## src/rtl/shift_sequencer.sv

```systemverilog
// Multicycle sequencer for the RegDesloc shifter: LOAD -> SHIFT -> CAPTURE -> DONE with start/busy/done handshake.
// Optional macro SHIFT_SEQ_ZERO_BYPASS_EN skips SHIFT when the latched amount is zero.
module shift_sequencer #(
  parameter int DATA_W      = 32,
  parameter int HOLD_CYCLES = 1
) (
  input  logic              clk,
  input  logic              reset,
  input  logic              start,
  input  logic [2:0]        shift_op,
  input  logic              amt_sel,
  input  logic [4:0]        amt,
  input  logic [DATA_W-1:0] shifter_out,
  output logic [2:0]        shifter_ctrl,
  output logic              m_shifter,
  output logic              busy,
  output logic              done,
  output logic              result_valid,
  output logic [DATA_W-1:0] result,
  output logic              err
);

  typedef enum logic [2:0] {S_IDLE, S_LOAD, S_SHIFT, S_CAPTURE, S_DONE} state_t;

  typedef struct packed {
    logic [2:0] op;
    logic       sel;
    logic [4:0] amt;
  } shift_req_t;

  localparam int CNT_W = (HOLD_CYCLES > 1) ? $clog2(HOLD_CYCLES) : 1;
  localparam logic [CNT_W-1:0] HOLD_LAST = CNT_W'(HOLD_CYCLES - 1);

  localparam logic [2:0] CTRL_HOLD = 3'b000;
  localparam logic [2:0] CTRL_LOAD = 3'b001;

  state_t           state;
  shift_req_t       req;
  logic [CNT_W-1:0] hold_cnt;
  logic             bypass_zero;

  function automatic logic op_legal(input logic [2:0] op);
    return (op >= 3'b010) && (op <= 3'b110);
  endfunction

`ifdef SHIFT_SEQ_ZERO_BYPASS_EN
  assign bypass_zero = (req.amt == 5'd0);
`else
  // Amount is only needed for the zero bypass; keep it latched but unused here.
  logic unused_amt;
  assign unused_amt  = ^req.amt;
  assign bypass_zero = 1'b0;
`endif

  always_ff @(posedge clk or negedge reset) begin
    if (!reset) begin
      state        <= S_IDLE;
      req          <= '0;
      hold_cnt     <= '0;
      shifter_ctrl <= CTRL_HOLD;
      m_shifter    <= 1'b0;
      busy         <= 1'b0;
      done         <= 1'b0;
      result_valid <= 1'b0;
      result       <= '0;
      err          <= 1'b0;
    end else begin
      done <= 1'b0;
      err  <= 1'b0;
      case (state)
        S_IDLE: begin
          shifter_ctrl <= CTRL_HOLD;
          m_shifter    <= 1'b0;
          if (start) begin
            req  <= '{op: shift_op, sel: amt_sel, amt: amt};
            busy <= 1'b1;
            if (op_legal(shift_op)) begin
              state        <= S_LOAD;
              shifter_ctrl <= CTRL_LOAD;
              m_shifter    <= amt_sel;
            end else begin
              // Illegal op never touches the shifter; result keeps its old value.
              state        <= S_DONE;
              err          <= 1'b1;
              done         <= 1'b1;
              result_valid <= 1'b1;
              hold_cnt     <= HOLD_LAST;
            end
          end
        end
        S_LOAD: begin
          m_shifter <= req.sel;
          if (bypass_zero) begin
            state        <= S_CAPTURE;
            shifter_ctrl <= CTRL_HOLD;
          end else begin
            state        <= S_SHIFT;
            shifter_ctrl <= req.op;
          end
        end
        S_SHIFT: begin
          m_shifter    <= req.sel;
          state        <= S_CAPTURE;
          shifter_ctrl <= CTRL_HOLD;
        end
        S_CAPTURE: begin
          result       <= shifter_out;
          state        <= S_DONE;
          shifter_ctrl <= CTRL_HOLD;
          m_shifter    <= 1'b0;
          done         <= 1'b1;
          result_valid <= 1'b1;
          hold_cnt     <= HOLD_LAST;
        end
        S_DONE: begin
          if (hold_cnt == '0) begin
            state        <= S_IDLE;
            result_valid <= 1'b0;
            busy         <= 1'b0;
          end else begin
            hold_cnt <= hold_cnt - 1'b1;
          end
        end
        default: begin
          state        <= S_IDLE;
          shifter_ctrl <= CTRL_HOLD;
          m_shifter    <= 1'b0;
          busy         <= 1'b0;
          result_valid <= 1'b0;
        end
      endcase
    end
  end

endmodule

```

## config.mk

```make
export PLATFORM = ihp-sg13g2
export DESIGN_NAME = shift_sequencer
export DESIGN_NICKNAME = d
export VERILOG_FILES = /design/src/rtl/shift_sequencer.sv
export SDC_FILE = /design/constraint.sdc
export NUM_CORES = 1
export LEC_CHECK = 0
export CORE_MARGIN = 22
export CORE_UTILIZATION = 25
export CTS_CLUSTER_DIAMETER = 40
export DETAILED_ROUTE_END_ITERATION = 8
export DONT_BUFFER_PORTS = 1
export SYNTH_ARGS = -nofsm -noshare
export SYNTH_HDL_FRONTEND = slang
export SYNTH_SLANG_ARGS = --single-unit
```

## constraint.sdc

```tcl
create_clock -name clk -period 0.89 [get_ports clk]
set_input_delay 0.178 -clock clk [delete_from_list [all_inputs] [get_ports clk]]
set_output_delay 0.178 -clock clk [all_outputs]
set_load 0.01 [all_outputs]
```

==> results.yml, run 1 <==
run_status:
  outcome: "complete, no violations"
clock_tree:
  cts_made_buffers: 9
  cts.sinks: 47
  holdBufCountCts: 0
  tritoncts: "done"
  root_buffer: "buf_4"
  clock_path_buffers: 2
  clk_latency_ps: 230
  cts.clk_slew.worst_paths_ps: 50
  cts_max_level: 3
yosys:
  syn_area_per_cell_um2: 27.27
  ys_warn_count: 1
  synthesis.area_um2: 3436
  syn_inst: 126
  synth.largest_area_cell: "dfrbpq_1"
  synth_nets: 170
  ys_ff_latch: 47
  yosysSeqAreaShare_pct: 67.00
  synth_cell_types: 21
  yosys.area.top_type_share_pct: 67.00
  synthTopCellsByArea: "dfrbpq_1, mux2_1, buf_8"
detailed_routing:
  postRouteAntennaNets: 0
  wire_per_inst_um: 42.72
  via_per_inst: 6.682
  drt_iter0_drc: 33
  num_vias: 989
  wl_um: 6322
  firstDrtPassIters: 4
  drc: 0
placed_design:
  gp_congestion: 0.5634
  place_inst: 131
  io_buffers: 0
  dpl.hpwl_um: 4828
  placed_cell_area_um2: 3409
floorplanning:
  n_tap_cell: 0
  coreArea_um2: 13280
  fp.dieW_um: 161.2
  num_rows: 30
  start_util_pct: 25.87
  fp.dieH_um: 161.2
  fp.dieArea_um2: 26000
  ios: 84
worst_setup_path:
  worstPathArrival_ps: 950
  critical_path_class: "reg -> reg"
  cp-start-kind: "register"
  critPathMaxFanout: 8
  end_kind: "register"
  crit_required_ps: 1000
final_layout:
  n_fill_cell: 863
  instances_no_fill: 148
  area_growth_pct: 5.914
  antenna_cells: 0
  multi_input_area_um2: 954.4
  seq_area_um2: 2306
  design_area_um2: 3640
  drive_gt1_share_pct: 14.19
  final_core_util_pct: 27.40
  final_nets: 193
timing:
  min_period_ps: 840.1
  finalClockSkew_ps: 3.833
  slew_viol_final: 0
  grt_setup_unrepaired: "false"
  hold_slack_ps: 44.45
  slew_headroom_pct: 92.30
  post-route-period-util_pct: 94.39
  fanout_violations: 0
  setup_viol: 0
  tightest_slew_ps: 193.2
  report.final.hold_viol_count: 0
  max_freq_mhz: 1190
power_and_ir_drop:
  pwr-share-seq_pct: 69.0
  internal-power_mw: 5.582
  combPwrFrac_pct: 19.4
  switchingPower_mw: 1.546
  power_mw: 7.129
  p_clk_share_pct: 11.6
  pwr_density_cell_nw_per_um2: 1959
  swShare_pct: 21.69
  p_leak_nw: 624.0
  ir_worst_vdd_v: 0.007049
grt:
  grt_start_max_net_pins: 48
  grt_pass1_vias: 1091
  grt_pass1_wl_um: 9072
  globalRouteOverflowTotal: 0
  gr-usage-all-layers_pct: 3.455
  antenna_found_initial: 0
worst_hold_path:
  hp-class: "in -> reg"
run:
  drv_cap: 0
==> per-layer routing <==
layer	vias up	routed length [um]	track usage, %
Metal1	526	-	-
Metal3	3	2990	5.664
Metal4	0	10	0
Metal5	-	0	0
Metal2	460	3321	8.467
==> critical path, cell delays in order, from the launching register on <==
cell and delay (ps):
dfrbpq_2 220, nand3b_1 140, buf_8 120, buf_4 100
mux2_1 140
==> registers in the layout (all words and copies together), names as in the netlist <==
signal and count:
req 4, shifter_ctrl 3, result 32, busy 1, m_shifter 1, result_valid 1, done 1, err 1
state 3
==> cell usage after synthesis <==
cell      count
a21oi_1       4
a221oi_1      2
a22oi_1       3
and2_1        1
buf_1         1
buf_2         1
buf_4         1
buf_8         5
dfrbpq_1     47
inv_1         7
mux2_1       37
nand2_1       1
nand3_1       1
nand3b_1      3
nor2_1        2
nor2_2        1
nor2b_1       2
nor3_1        2
nor4_1        1
o21ai_1       3
xnor2_1       1
==> cells by family after synthesis <==
kind of cell / after synthesis / synth area share (%)
and+or+nand+nor: 14 / 3.960
xor gates and xnor gates: 1 / 0.4224
muxes: 37 / 19.54
buffers and inverters: 15 / 5.438
AOI/OAI and AO/OA: 12 / 3.640
DFF: 47 / 67.00
==> power groups by stage <==
stage	Combinational, mW	Clock [mW]	Sequential [mW]
floorplan	1.21	0	4.76
global placement	1.25	0	5.01
detailed placement	1.27	0	5.01
CTS	1.28	0.871	4.99
global route	1.51	0.944	5.04
finish	1.38	0.826	4.92
==> cell type report <==
type,count,share of cell area [%]
clock inverters,1,0.1496
flip-flops and latches,47,63.36
clock buffers,9,3.589
multi-input cells,64,26.22
inverters,7,1.047
repair buffers,20,5.633
==> cell usage in the layout (no fill, tap or decap), types with 3 or more instances in the layout <==
| master | n |
|---|---|
| buf_4 | 12 |
| a21oi_1 | 4 |
| dfrbpq_1 | 45 |
| inv_1 | 8 |
| buf_1 | 12 |
| nand3b_1 | 3 |
| a22oi_1 | 3 |
| mux2_1 | 37 |
| o21ai_1 | 3 |
| buf_2 | 3 |
==> path summary, 6_finish.rpt <==
check                           startpoint         endpoint  slack, ps  cells after the start
max                               state[1]       result[27]         50                      4
min                                amt_sel        m_shifter         40                      2
min reg2reg                shifter_ctrl[0]  shifter_ctrl[0]        320                      2
min in group asynchronous            reset        result[3]         50                      0
max in group asynchronous            reset       result[30]        810                      0
max reg2reg                       state[1]       result[27]         50                      4
==> per-stage QoR <==
stage / TNS [ps] / worst slack [ps]
after floorplan: 0 / 80.20
after global placement: -155.0 / -23.91
after detailed placement: -323.3 / -35.84
after CTS: 0 / 2.940
after global routing: 0 / 2.655
final: 0 / 49.92
==> timing repair <==
item                       CTS  global route
pin swaps                    0             2
setup buffers                0             7
resized for setup            3             6
setup endpoints to repair   19            22
Power figures use the tool's default switching activity.
==> inputs of run 2 (changes only) <==
--- a/config.mk
+++ b/config.mk
@@ -10,6 +10,7 @@
 export CTS_CLUSTER_DIAMETER = 40
 export DETAILED_ROUTE_END_ITERATION = 8
 export DONT_BUFFER_PORTS = 1
+export HOLD_SLACK_MARGIN = 0.1
 export SYNTH_ARGS = -nofsm -noshare
 export SYNTH_HDL_FRONTEND = slang
 export SYNTH_SLANG_ARGS = --single-unit
==> run 2 against run 1 <==
Cell area rose by 17%. Core utilization increased by 4.5 points. Clock-buffer cell count unchanged. Non-clock buffer count increased by 37.
==> results.yml, run 2 (synthesized netlist as in run 1, its figures left out) <==
timing:
  finalClockSkew_ps: 3.698
  fanout_violations: 0
  setup_viol: 0
  fin_ws_ps: 49.71
  slew_headroom_pct: 92.30
  min_period_ps: 840.3
  max_freq_mhz: 1190
  tightest_slew_ps: 193.1
  slew_viol_final: 0
  post-route-period-util_pct: 94.41
  report.final.hold_viol_count: 0
clock_tree:
  cts_made_buffers: 9
  cts.sinks: 47
  root_buffer: "buf_4"
  tritoncts: "done"
  cts_max_level: 3
  clk_latency_ps: 240
  clock_path_buffers: 2
  cts.clk_slew.worst_paths_ps: 50
  holdBufCountCts: 37
final_layout:
  final_common_cell: "dfrbpq_1"
  antenna_cells: 0
  area_growth_pct: 23.50
  seq_area_um2: 2306
  final_core_util_pct: 31.95
  largest_reg_flops: 32
  drive_gt1_share_pct: 11.35
  instances_no_fill: 185
  regMostFlops: "result"
  final_cell_mix: "dfrbpq_1, mux2_1, dlygate4sd3_1"
  n_fill_cell: 826
  reg_top3: "result: 32 flops, req: 4 flops"
  final_nets: 230
  multi_input_area_um2: 954.4
  design_area_um2: 4244
detailed_routing:
  drt_iter0_drc: 57
  postRouteAntennaNets: 0
  via_per_inst: 6.059
  num_vias: 1121
  firstDrtPassIters: 4
  wire_per_inst_um: 37.02
  wl_um: 6848
  drc: 0
worst_setup_path:
  worstPathArrival_ps: 960
  end_kind: "register"
  critical_path_class: "reg -> reg"
  crit_required_ps: 1010
  critPathMaxFanout: 8
  cp-start-kind: "register"
  rrSetupSlack_ps: 50
floorplanning:
  ios: 84
  coreArea_um2: 13280
  num_rows: 30
  fp.dieW_um: 161.2
  start_util_pct: 25.87
  fp.dieH_um: 161.2
  n_tap_cell: 0
  fp.dieArea_um2: 26000
run_status:
  outcome: "complete, no violations"
placed_design:
  dpl.hpwl_um: 4828
  gp_congestion: 0.5634
  placed_cell_area_um2: 3409
  pre_cts_ws_ps: -35.84
  place_inst: 131
  io_buffers: 0
power_and_ir_drop:
  combPwrFrac_pct: 20.6
  ir_worst_vdd_v: 0.01132
  switchingPower_mw: 1.587
  internal-power_mw: 5.669
  swShare_pct: 21.87
  p_clk_share_pct: 11.6
  pwr_density_cell_nw_per_um2: 1710
  pwr-share-seq_pct: 67.9
  p_leak_nw: 600.0
grt:
  grt_pass1_vias: 1247
  antenna_found_initial: 0
  grt_start_max_net_pins: 48
  grt_pass1_wl_um: 10100
  globalRouteOverflowTotal: 0
  gr-usage-all-layers_pct: 3.765
run:
  drv_cap: 0
worst_hold_path:
  hp-class: "in -> async"
## run 2: changes by cell type in the layout (fill, tap and decap cells not counted), sizes merged
| cell | before | now |
|---|---|---|
| dlygate4sd3 | 0 | 37 |
## run 2: cell type report
cell class	count	area share (%)
Clock inverter	1	0.1283
Timing Repair Buffer	57	19.07
Inverter	7	0.8978
Sequential cell	47	54.34
Multi-Input combinational cell	64	22.49
Clock buffer	9	3.078
## run 2: per-stage QoR
| step | setup TNS, ps | total power [mW] | hold slack [ps] |
|---|---|---|---|
| floorplan | 0 | 5.973 | 275.0 |
| global placement | -155.0 | 6.255 | 285.6 |
| detailed placement | -323.3 | 6.284 | 288.9 |
| CTS | 0 | 7.247 | 46.46 |
| global route | -15.41 | 7.641 | 20.21 |
| finish | 0 | 7.256 | 41.12 |
## run 2: path summary, 6_finish.rpt
path / startpoint / endpoint / cells past startpoint
worst max-delay path: state[0] / result[27] / 4
worst min-delay path: reset / result[9] / 0
worst max register to register: state[0] / result[27] / 4
worst min register to register: busy / busy / 2
max in group asynchronous: reset / result[27] / 0
min in group clk: start / m_shifter / 4
## run 2: routing by layer
metal	part of all wire [%]	wire length, um	global-route usage (%)
Metal2	55	3750	9.541
Metal3	45	3050	5.932
Metal4	0.69	47	0
Metal5	0	0	0
## run 2: power by group through the flow
stage | combinational (mW) | sequential, mW | clock (mW)
final | 1.49 | 4.93 | 0.840
after floorplan | 1.21 | 4.76 | 0
after global placement | 1.25 | 5.01 | 0
after CTS | 1.39 | 4.99 | 0.871
after global routing | 1.64 | 5.05 | 0.950
after detailed placement | 1.27 | 5.01 | 0
## run 2: critical path, cell delays in order, from the launching register on
cell and delay [ps]:
dfrbpq_2 220, nand3b_1 140, buf_8 120, buf_4 100
mux2_1 140
## run 2: timing repair
action,in CTS,in global routing
setup buffers,0,7
gates resized for setup,3,6
hold endpoints to repair,87,47
pin swaps,0,2
setup endpoints to repair,19,23
==> inputs of run 3 (changes only) <==
--- a/config.mk
+++ b/config.mk
@@ -11,6 +11,7 @@
 export DETAILED_ROUTE_END_ITERATION = 8
 export DONT_BUFFER_PORTS = 1
 export HOLD_SLACK_MARGIN = 0.1
+export MAX_ROUTING_LAYER = Metal4
 export SYNTH_ARGS = -nofsm -noshare
 export SYNTH_HDL_FRONTEND = slang
 export SYNTH_SLANG_ARGS = --single-unit
==> constraint.sdc (replaced) <==
create_clock -name clk -period 1 [get_ports clk]
set_input_delay 0.2 -clock clk [delete_from_list [all_inputs] [get_ports clk]]
set_output_delay 0.2 -clock clk [all_outputs]
set_load 0.01 [all_outputs]
==> run 3 against run 2 <==
Power fell by 12%. Sequential power fell by 11%. Final cell count fell by 3.2%. First-iteration DRC count fell by 39%. Routed wire length rose by 1.4%. Die area did not move. Global-route usage rose by 1.6 points. Critical endpoint is now result[1]. Largest power group unchanged. Highest routed layer unchanged.
==> results.yml, run 3 (synthesized netlist as in run 1, its figures left out) <==
run_status:
  outcome: "complete, no violations"
clock_tree:
  cts.clk_slew.worst_paths_ps: 50
  cts_made_buffers: 9
  holdBufCountCts: 37
  cts.sinks: 47
  clock_path_buffers: 2
  clk_latency_ps: 240
  tritoncts: "done"
  root_buffer: "buf_4"
  cts_max_level: 3
final_layout:
  regMostFlops: "result"
  area_growth_pct: 21.91
  final_common_cell: "dfrbpq_1"
  reg_top3: "result: 32 flops, req: 4 flops"
  largest_reg_flops: 32
  antenna_cells: 0
  final_nets: 224
  design_area_um2: 4189
  final_cell_mix: "dfrbpq_1, mux2_1, dlygate4sd3_1"
  drive_gt1_share_pct: 11.73
timing:
  slew_headroom_pct: 89.54
  max_freq_mhz: 1091
  min_period_ps: 916.4
  report.final.hold_viol_count: 0
  fanout_violations: 0
  setup_viol: 0
  post-route-period-util_pct: 91.64
  slew_viol_final: 0
  finalClockSkew_ps: 4.657
  tightest_slew_ps: 262.3
  grt_setup_unrepaired: "false"
  fin_ws_ps: 83.58
detailed_routing:
  via_per_inst: 6.078
  num_vias: 1088
  postRouteAntennaNets: 0
  firstDrtPassIters: 4
  wire_per_inst_um: 38.80
  drc: 0
  drt_iter0_drc: 35
  wl_um: 6946
grt:
  antenna_found_initial: 0
  grt_pass1_wl_um: 10370
  gr-usage-all-layers_pct: 5.337
  grt_start_max_net_pins: 48
  grt_pass1_vias: 1277
  globalRouteOverflowTotal: 0
floorplanning:
  fp.dieW_um: 161.2
  coreArea_um2: 13280
  n_tap_cell: 0
  start_util_pct: 25.87
  fp.dieArea_um2: 26000
  ios: 84
  num_rows: 30
  fp.dieH_um: 161.2
worst_setup_path:
  worstPathCellList: "nand3b_1, buf_8, buf_4, buf_4, mux2_1"
  critical_path_class: "reg -> reg"
  crit_family: "buffers and inverters"
  cpMostUsedCell: "buf_4"
  slowest_stage: "dfrbpq_2"
  worstPathArrival_ps: 1030
  cp-start-kind: "register"
  cp.depth: 5
  critPathMaxFanout: 8
  rr_worst_depth: 5
  crit_required_ps: 1120
  end_kind: "register"
  cp_num_buf_inv: 3
  slowest_delay_ps: 210
placed_design:
  dpl.hpwl_um: 4884
  io_buffers: 0
  placed_cell_area_um2: 3400
  gp_congestion: 0.6951
  pre_cts_ws_ps: -118.1
run:
  drv_cap: 0
worst_hold_path:
  hp-class: "in -> async"
power_and_ir_drop:
  pwr_density_cell_nw_per_um2: 1527
  ir_worst_vdd_v: 0.009393
  p_leak_nw: 599.2
## run 3: metrics by stage
step	TNS, ps	hold slack, ps	instances	power (mW)	util, %
global route	0	41.85	179	6.743	31.54
CTS	0	67.13	178	6.438	31.24
detailed placement	-846.5	309.3	131	5.583	25.60
global placement	0	292.5	130	5.546	25.55
floorplan	0	291.8	126	5.316	-
finish	0	61.02	179	6.398	31.54
## run 3: final timing paths
| kind | endpoint | startpoint | slack [ps] |
|---|---|---|---|
| max in group asynchronous | result[0] | reset | 900 |
| worst min register to register | result_valid | state[2] | 300 |
| min in group clk | m_shifter | start | 180 |
| worst min-delay path | result[10] | reset | 60 |
| worst max-delay path | result[1] | state[2] | 80 |
| worst max register to register | result[1] | state[2] | 80 |
## run 3: final cells by class
cell class / count / area (um2)
Clock buffer: 9 / 130.6
Clock inverter: 1 / 5.443
Inverter: 7 / 38.10
Sequential cell: 47 / 2308
Fill cell: 847 / 9092
Timing Repair Buffer: 51 / 749.3
Multi-Input combinational cell: 64 / 958.0
## run 3: what timing repair did
item                       in CTS  in global routing
setup buffers                   0                  1
setup endpoints to repair      16                 19
resized for setup               3                  5
hold endpoints to repair       73                 47
pin swaps                       0                  1
## run 3: layer usage
layer   wire length (um)  track usage, %  vias to the layer above  part of all wire, %
Metal5                 0               -                        -                    0
Metal4                36               0                        0                 0.52
Metal3              3086           6.013                        8                   44
Metal2              3823           9.787                      494                   55
Metal1                 -               -                      586                    -
## run 3: power breakdown
group	internal, mW	switching (mW)
Combinational	0.847	0.408
Sequential	3.82	0.587
Clock	0.334	0.405
Total	5.00	1.40
